==> src/rtl/exec_controller.sv <==
// Execution sequencer: turns RUN/STEP/STOP/CLEAR commands into pipeline and PC
// clock enables, counts executed cycles, drains the pipeline on halt and watches for runaway runs.
module exec_controller #(
    parameter int                 DWORD      = 32,
    parameter int                 NB_DRAIN   = 4,
    parameter logic [DWORD-1:0]   MAX_CYCLES = {DWORD{1'b1}},
    parameter int                 NB_STATE   = 3
) (
    input  logic                i_clock,
    input  logic                i_reset,
    input  logic                i_cmd_valid,
    input  logic [1:0]          i_cmd,
    input  logic                i_hlt,
    output logic                o_cmd_ready,
    output logic                o_pipeline_enable,
    output logic                o_pc_enable,
    output logic                o_busy,
    output logic                o_done,
    output logic                o_timeout,
    output logic                o_cmd_err,
    output logic [DWORD-1:0]    o_cycle_count,
    output logic [NB_STATE-1:0] o_state
);

    localparam logic [NB_STATE-1:0] ST_IDLE   = NB_STATE'(0);
    localparam logic [NB_STATE-1:0] ST_RUN    = NB_STATE'(1);
    localparam logic [NB_STATE-1:0] ST_STEP   = NB_STATE'(2);
    localparam logic [NB_STATE-1:0] ST_DRAIN  = NB_STATE'(3);
    localparam logic [NB_STATE-1:0] ST_HALTED = NB_STATE'(4);

    localparam logic [1:0] CMD_RUN   = 2'b00;
    localparam logic [1:0] CMD_STEP  = 2'b01;
    localparam logic [1:0] CMD_STOP  = 2'b10;
    localparam logic [1:0] CMD_CLEAR = 2'b11;

    localparam logic [3:0]       DRAIN_INIT = 4'(NB_DRAIN);
    localparam logic [DWORD-1:0] CNT_MAX    = {DWORD{1'b1}};
    localparam logic [DWORD-1:0] RUN_LIMIT  = MAX_CYCLES - {{(DWORD-1){1'b0}}, 1'b1};

    logic [NB_STATE-1:0] state_q, state_d;
    logic [DWORD-1:0]    cnt_q, cnt_d;
    logic [3:0]          drain_q, drain_d;
    logic                timeout_q, timeout_d;
    logic                done_q, done_d;
    logic                err_q, err_d;
    logic                cmd_fire;
    logic [DWORD-1:0]    cnt_inc;

    // Enables are decoded from registered state only, so they never glitch with inputs.
    assign o_pipeline_enable = (state_q == ST_RUN) || (state_q == ST_STEP) || (state_q == ST_DRAIN);
    assign o_pc_enable       = (state_q == ST_RUN) || (state_q == ST_STEP);
    assign o_busy            = o_pipeline_enable;
    assign o_cmd_ready       = (state_q == ST_IDLE) || (state_q == ST_RUN) || (state_q == ST_HALTED);
    assign o_done            = done_q;
    assign o_timeout         = timeout_q;
    assign o_cmd_err         = err_q;
    assign o_cycle_count     = cnt_q;
    assign o_state           = state_q;

    assign cmd_fire = i_cmd_valid && o_cmd_ready;
    assign cnt_inc  = (cnt_q == CNT_MAX) ? cnt_q : cnt_q + 1'b1;

    always_comb begin
        state_d   = state_q;
        cnt_d     = cnt_q;
        drain_d   = drain_q;
        timeout_d = timeout_q;
        err_d     = 1'b0;
        case (state_q)
            ST_IDLE: begin
                if (cmd_fire) begin
                    case (i_cmd)
                        CMD_RUN:   state_d = ST_RUN;
                        CMD_STEP:  state_d = ST_STEP;
                        CMD_CLEAR: begin
                            cnt_d     = '0;
                            timeout_d = 1'b0;
                        end
                        default:   state_d = ST_IDLE;
                    endcase
                end
            end
            ST_RUN: begin
                cnt_d = cnt_inc;
                if (cmd_fire && (i_cmd != CMD_STOP)) err_d = 1'b1;
                // Halt beats STOP, and STOP beats the watchdog.
                if (i_hlt) begin
                    state_d = ST_DRAIN;
                    drain_d = DRAIN_INIT;
                end else if (cmd_fire && (i_cmd == CMD_STOP)) begin
                    state_d = ST_IDLE;
                end else if (cnt_q == RUN_LIMIT) begin
                    state_d   = ST_HALTED;
                    timeout_d = 1'b1;
                end
            end
            ST_STEP: begin
                cnt_d = cnt_inc;
                if (i_hlt) begin
                    state_d = ST_DRAIN;
                    drain_d = DRAIN_INIT;
                end else begin
                    state_d = ST_IDLE;
                end
            end
            ST_DRAIN: begin
                if (drain_q <= 4'd1) begin
                    state_d = ST_HALTED;
                    drain_d = 4'd0;
                end else begin
                    drain_d = drain_q - 4'd1;
                end
            end
            ST_HALTED: begin
                if (cmd_fire) begin
                    if (i_cmd == CMD_CLEAR) begin
                        state_d   = ST_IDLE;
                        cnt_d     = '0;
                        timeout_d = 1'b0;
                    end else if (i_cmd != CMD_STOP) begin
                        err_d = 1'b1;
                    end
                end
            end
            default: state_d = ST_IDLE;
        endcase
        done_d = (state_d == ST_HALTED) && (state_q != ST_HALTED);
    end

    always_ff @(posedge i_clock) begin
        if (!i_reset) begin
            state_q   <= ST_IDLE;
            cnt_q     <= '0;
            drain_q   <= 4'd0;
            timeout_q <= 1'b0;
            done_q    <= 1'b0;
            err_q     <= 1'b0;
        end else begin
            state_q   <= state_d;
            cnt_q     <= cnt_d;
            drain_q   <= drain_d;
            timeout_q <= timeout_d;
            done_q    <= done_d;
            err_q     <= err_d;
        end
    end

endmodule

==> config.mk <==
export PLATFORM = ihp-sg13g2
export DESIGN_NAME = exec_controller
export DESIGN_NICKNAME = d
export VERILOG_FILES = /design/src/rtl/exec_controller.sv
export SDC_FILE = /design/constraint.sdc
export NUM_CORES = 1
export LEC_CHECK = 0
export ABC_AREA = 1
export BUFFER_PORTS_ARGS = -buffer_cell sg13g2_buf_1
export CAP_MARGIN = 20
export CORE_MARGIN = 20
export CORE_UTILIZATION = 56
export CTS_CLUSTER_SIZE = 7
export DETAILED_ROUTE_END_ITERATION = 10
export GPL_TIMING_DRIVEN = 1
export PLACE_DENSITY_LB_ADDON = 0.15
export REMOVE_ABC_BUFFERS = 1
export SETUP_SLACK_MARGIN = 0.4
export SLEW_MARGIN = 20
export SYNTH_ARGS = -nofsm -noshare
export SYNTH_HDL_FRONTEND = slang
export SYNTH_SLANG_ARGS = --single-unit
export TNS_END_PERCENT = 50
==> constraint.sdc <==
create_clock -name i_clock -period 1.6 [get_ports i_clock]
set_input_delay 0.24 -clock i_clock [delete_from_list [all_inputs] [get_ports i_clock]]
set_output_delay 0.24 -clock i_clock [all_outputs]
set_load 0.02 [all_outputs]
==> results.ini, run 1 <==
[run_status]
outcome = finished, final reports clean

[setup_path]
cp-end-kind = register
worstPathRequired_ns = 1.71
critPathMaxStageDelay_ns = 0.20
cp-start-kind = register
crit_chain = nand2_2 -> nor2_2 -> buf_1 -> nand2_1 -> nor3_2 -> nand3_1 -> buf_1 -> nor2_1 -> and2_1 -> a21oi_1 -> nor2_1
crit_fanout = 4
critical-path-slowest-cell = dfrbpq_2
crit_type = reg2reg
arrival_ns = 1.47

[clocking]
cts_max_level = 3
clk_pin_slew_worst_paths_ns = 0.05
insertion_delay_ns = 0.23
cts_tree = done
cts_hold_buffers = 0
cts.sink_count = 42
cts_buffers = 9
clockBufferDepth = 2
cts_root_buffer = buf_4

[timing]
min_period_ns = 1.364
tightest_slew_ns = 0.2439
drv_fanout = 0
final.setup.tns_ns = 0
final_max_slew_viol_count = 0
setup_slack_ns = 0.2355
fmax_ghz = 0.7329
max_slew_margin_pct = 90.27
finalClockSkew_ns = 0.004846
min_period_over_period_pct = 85.28
hold_violations = 0
finalSetupViolCount = 0
rsz0062_at_grt = yes

[floorplan]
io_pins = 48
die_area_sq_mm = 0.01699
start_util_pct = 58.57
core-area_sq_mm = 0.007804
n_tap_cell = 0
die_h_um = 130.3
die_x_um = 130.3
num_rows = 23

[detailed_routing]
postRouteWirelength_um = 9728
drt-pass1-iter-count = 4
drc = 0
detail_route.iter0.violations = 168
avgViaCountPerCell = 5.505
drt-metal2-wl_um = 5461
wl_per_cell_um = 20.06
vias = 2670
wl_metal4_um = 398
metal3_length_um = 3867
antenna_left = 0

[global_routing]
grt_pass1_vias = 2470
overflow = 0
grt_first_pass_wirelength_um = 15130
grt_max_degree = 9
grt_use_total_pct = 7.762
antenna_found_initial = 0

[yosys]
ys_ff_latch = 42
yosysWarnings = 1
synth_cell_types = 28
syn_area_sq_mm = 0.004570
syn_inst = 341
yosysSeqAreaShare_pct = 45.02
synth.avg_cell_area_sq_um = 13.40

[placement]
placed_cells = 433
hpwl_um = 6885
numPortBuffers = 47
dpl_cell_area_sq_mm = 0.005164
place_ws_ns = 0.04806
gp_congestion = 0.5184

[layout]
multi_input_area_sq_mm = 0.002212
diodes = 0
layout_common_cells = buf_1, inv_1, nand2_1
final_nets = 487
final_area_sq_mm = 0.005864
num-fill-cells = 372
drive_gt1_share_pct = 19.38
final_common_cell = buf_1
seq_area_sq_mm = 0.002099
synthToLayoutAreaGrowth_pct = 28.30
stdcell_count = 485

[pwr]
max-vdd-ir-drop_mv = 5.193
p_leak_uw = 0.1471
power_density_mw_per_mm2 = 370.2

[flow_run]
maxCapViolCount = 0

[worst_hold_path]
hp-class = in2reg

## per-stage QoR
| step | power (uW) | utilization (%) | hold slack [ns] |
|---|---|---|---|
| after global routing | 2250 | 75.15 | 0.2106 |
| after detailed placement | 1644 | 66.17 | 0.2866 |
| final | 2171 | 75.15 | 0.2287 |
| after CTS | 2148 | 73.98 | 0.2143 |
| after global placement | 1639 | 66.17 | 0.2831 |
| after floorplan | 1579 | - | 0.2661 |
## final cells by class
cell class                      instances  area share [%]
Multi-Input combinational cell        239           37.72
Sequential cell                        42           35.80
Clock inverter                          6          0.5569
Timing Repair Buffer                   98           13.77
Inverter                               49           4.734
Clock buffer                            9           2.228
Tie cell                               42           5.198
## worst max-delay path, delay by kind of cell, from the launching register on
kind / cells / cell delay (ns)
and+or+nand+nor: 8 / 0.77
AOI/OAI and AO/OA: 1 / 0.08
DFF: 1 / 0.20
buffers and inverters: 2 / 0.19
## repair_timing
| item | in CTS | in global routing |
|---|---|---|
| setup buffers | 35 | 2 |
| endpoints found under the hold margin | 0 | 0 |
| pin swaps | 16 | 8 |
| resized for setup | 59 | 14 |
| endpoints found under the setup margin | 40 | 43 |
## kinds of logic (layout without fill, tap and decap cells)
family | Yosys count | in the layout | synth area share [%]
xor gates and xnor gates | 2 | 2 | 0.6352
buffers and inverters | 59 | 162 | 9.131
DFF | 42 | 42 | 45.02
other | 1 | 42 | 0.1588
AOI/OAI and AO/OA | 54 | 54 | 10.88
and+or+nand+nor | 183 | 183 | 34.18
## power by group
| part | internal [uW] | switching (uW) |
|---|---|---|
| clock network | 218 | 243 |
| registers | 1440 | 7.54 |
| logic | 103 | 162 |
| total | 1760 | 412 |
## Yosys cell counts
master,instances,share of area [%]
buf_2,1,0.20
tiehi,1,0.16
nor3_1,14,2.8
a21oi_1,43,8.5
buf_1,4,0.64
a21o_1,1,0.28
nor4_1,5,1.2
nand3_1,26,5.2
nor2b_2,1,0.28
nand2_2,8,1.9
nand2b_1,7,1.4
nor2_2,6,1.4
buf_4,1,0.32
nor2b_1,7,1.4
and2_1,2,0.40
xnor2_1,2,0.64
dfrbpq_1,42,45
nor2_1,34,5.4
nand3b_1,4,1.1
o21ai_1,8,1.6
a22oi_1,2,0.47
nand4_1,7,1.7
nor3_2,1,0.36
or2_1,1,0.20
buf_8,4,2.1
nand2_1,60,9.5
inv_1,47,5.6
inv_2,2,0.32
## flip-flops by register name, indices dropped and copies added (netlist names)
register,cells
o_cycle_count,32
drain_q,4
o_state,3
o_cmd_err,1
o_done,1
o_timeout,1
## worst paths after layout
check | slack [ns] | start | to | depth (start not counted)
worst min-delay path | 0.23 | i_cmd_valid | o_cmd_err$_SDFF_PN0_ | 3
worst min register to register | 0.30 | drain_q[3]$_SDFFE_PN0P_ | drain_q[3]$_SDFFE_PN0P_ | 2
worst max-delay path | 0.24 | o_cycle_count[5]$_SDFFE_PN0P_ | o_cycle_count[26]$_SDFFE_PN0P_ | 11
worst max register to register | 0.24 | o_cycle_count[5]$_SDFFE_PN0P_ | o_cycle_count[26]$_SDFFE_PN0P_ | 11
## per-layer routing
metal	up-vias	part of all wire [%]	global-route usage (%)
Metal5	-	0.010	0
Metal1	1387	-	-
Metal3	94	40	10.73
Metal2	1187	56	21.74
Metal4	2	4.1	0.08267
(Power assumes the default switching activity.)
==> inputs of run 2 (changes only) <==
Settings changed: CORE_UTILIZATION 56 to 51.
Clock period 1.6 ns to 1.2 ns, I/O delays scaled along.
==> run 2 against run 1 <==
  * Sequential cell count unchanged
  * Via count increased by 21%
  * Critical endpoint is now o_cycle_count[21]$_SDFFE_PN0P_
  * Clock skew increased by 0.0064 ns
  * Critical path type unchanged
  * Sequential share of layout area decreased by 7.7 points
  * Maximum frequency decreased by 8.4%
  * Non-clock buffer count increased by 79
  * The run now ends with negative setup slack unresolved
  * Total power increased by 48%
  * Routed wire length increased by 42%
==> results.ini, run 2 (synthesis results as in run 1) <==
[floorplan]
die_area_sq_mm = 0.01813
core-area_sq_mm = 0.008535
n_tap_cell = 0
die_h_um = 134.7
start_util_pct = 53.55
die_x_um = 134.7
num_rows = 24
io_pins = 48

[placement]
dpl_cell_area_sq_mm = 0.005859
placed_cells = 518
numPortBuffers = 47
gp_congestion = 0.5057
hpwl_um = 7774

[timing]
drv_fanout = 0
setup_slack_ns = -0.2895
tightest_slew_ns = 0.2972
rsz0062_at_grt = yes
finalClockSkew_ns = 0.01123
min_period_over_period_pct = 124.1
hold_slack_ns = 0.1975
final_max_slew_viol_count = 0
hold_violations = 0
max_slew_margin_pct = 88.15
finalSetupViolCount = 36
fmax_ghz = 0.6714
min_period_ns = 1.489
final.setup.tns_ns = -8.747

[layout]
largest_reg_flops = 32
drive_gt1_share_pct = 34.22
post-route-util_pct = 86.71
final_nets = 566
synthToLayoutAreaGrowth_pct = 61.93
layout_common_cells = buf_1, inv_1, tiehi
diodes = 0
seq_area_sq_mm = 0.002081
stdcell_count = 564
multi_input_area_sq_mm = 0.002477
final_area_sq_mm = 0.007401
final_common_cell = buf_1
num-fill-cells = 295

[run_status]
outcome = finished with violations
violations = negative setup slack

[setup_path]
crit_end = o_cycle_count[21]$_SDFFE_PN0P_
crit_fanout = 6
path_delay_family = simple AND/OR/NAND/NOR gates
rr_endpoint = o_cycle_count[21]$_SDFFE_PN0P_
rr_startpoint = o_cycle_count[21]$_SDFFE_PN0P_
crit_type = reg2reg
critical-path-slowest-cell = dfrbpq_1
cp-startpoint = o_cycle_count[21]$_SDFFE_PN0P_
critPathMaxStageDelay_ns = 0.21
setup.reg_to_reg.worst_slack_ns = -0.29
cp-start-kind = register
cp.depth = 12
path_buf_inv = 2
arrival_ns = 1.60
r2r_cells = 12
crit_chain = nand2_1 -> nor2_1 -> nand2_2 -> nor2_2 -> nand3_1 -> nand2_2 -> nand3_1 -> buf_8 -> buf_8 -> nand3_1 -> nand2_1 -> nor2_2
critPathMostFrequentCell = nand3_1
worstPathRequired_ns = 1.31
cp-end-kind = register

[global_routing]
grt_first_pass_wirelength_um = 17860
grt_pass1_vias = 2911
grt_max_degree = 9
grt_use_total_pct = 8.668
antenna_found_initial = 0
overflow = 0

[pwr]
max-vdd-ir-drop_mv = 5.591
p_leak_uw = 0.1394
power_density_mw_per_mm2 = 434.3

[detailed_routing]
detail_route.iter0.violations = 228
postRouteWirelength_um = 13770
antenna_left = 0
drc = 0
avgViaCountPerCell = 5.743
drt-pass1-iter-count = 4
wl_per_cell_um = 24.42
vias = 3239

[clocking]
cts_buffers = 9
cts_root_buffer = buf_4
clk_pin_slew_worst_paths_ns = 0.05
cts_tree = done
insertion_delay_ns = 0.24
cts_hold_buffers = 0
clockBufferDepth = 2
cts_max_level = 3
cts.sink_count = 42

[worst_hold_path]
hp-start = i_reset
hp-class = in2reg

[flow_run]
maxCapViolCount = 0

run 2: cell count changes in the layout (fill, tap and decap cells not counted), sizes merged:
| cell | delta |
|---|---|
| buf | +79 |
run 2: area by class of cell:
cell class	instances	area share, %
clock inverters	6	0.4413
repair buffers	177	28.12
clock buffers	9	1.765
flip-flops and latches	42	28.12
tie cells	42	4.119
inverters	49	3.972
multi-input cells	239	33.46
run 2: per-stage QoR:
stage | worst slack [ns] | power, uW
3_3_place_gp | -0.08054 | 2275
3_5_place_dp | -0.1229 | 2282
4_1_cts | -0.1103 | 3096
6_report | -0.2895 | 3214
2_1_floorplan | -0.4716 | 2106
5_1_grt | -0.3729 | 3315
run 2: per-layer routing:
layer / GRT usage (%) / vias to the layer above / wire [um]
Metal1: - / 1552 / -
Metal2: 23.76 / 1495 / 7549
Metal3: 12.04 / 190 / 4894
Metal4: 0.4494 / 2 / 1306
Metal5: 0 / - / 21
run 2: worst min-delay path by stage:
stage / to / slack, ns / cells past startpoint
5_1_grt: o_cycle_count[27]$_SDFFE_PN0P_ / 0.18 / 3
3_5_place_dp: drain_q[3]$_SDFFE_PN0P_ / 0.28 / 2
4_1_cts: o_cycle_count[30]$_SDFFE_PN0P_ / 0.19 / 3
3_3_place_gp: drain_q[3]$_SDFFE_PN0P_ / 0.28 / 2
2_1_floorplan: o_cycle_count[27]$_SDFFE_PN0P_ / 0.27 / 2
6_report: o_cycle_count[27]$_SDFFE_PN0P_ / 0.20 / 3
run 2: worst min-delay path: stages:
cell and delay [ns]:
buf_1 0.12, nand2_1 0.07, a21oi_1 0.03
run 2: power breakdown:
| part | internal (uW) | switching [uW] | total, uW |
|---|---|---|---|
| clock | 291 | 361 | 652 |
| combinational | 324 | 316 | 640 |
| sequential | 1910 | 10.2 | 1920 |
run 2: repair_timing:
item,in CTS,in global routing
setup endpoints to repair,80,81
pin swaps,36,28
resized for setup,127,70
setup buffers,18,13
endpoints found under the hold margin,0,0
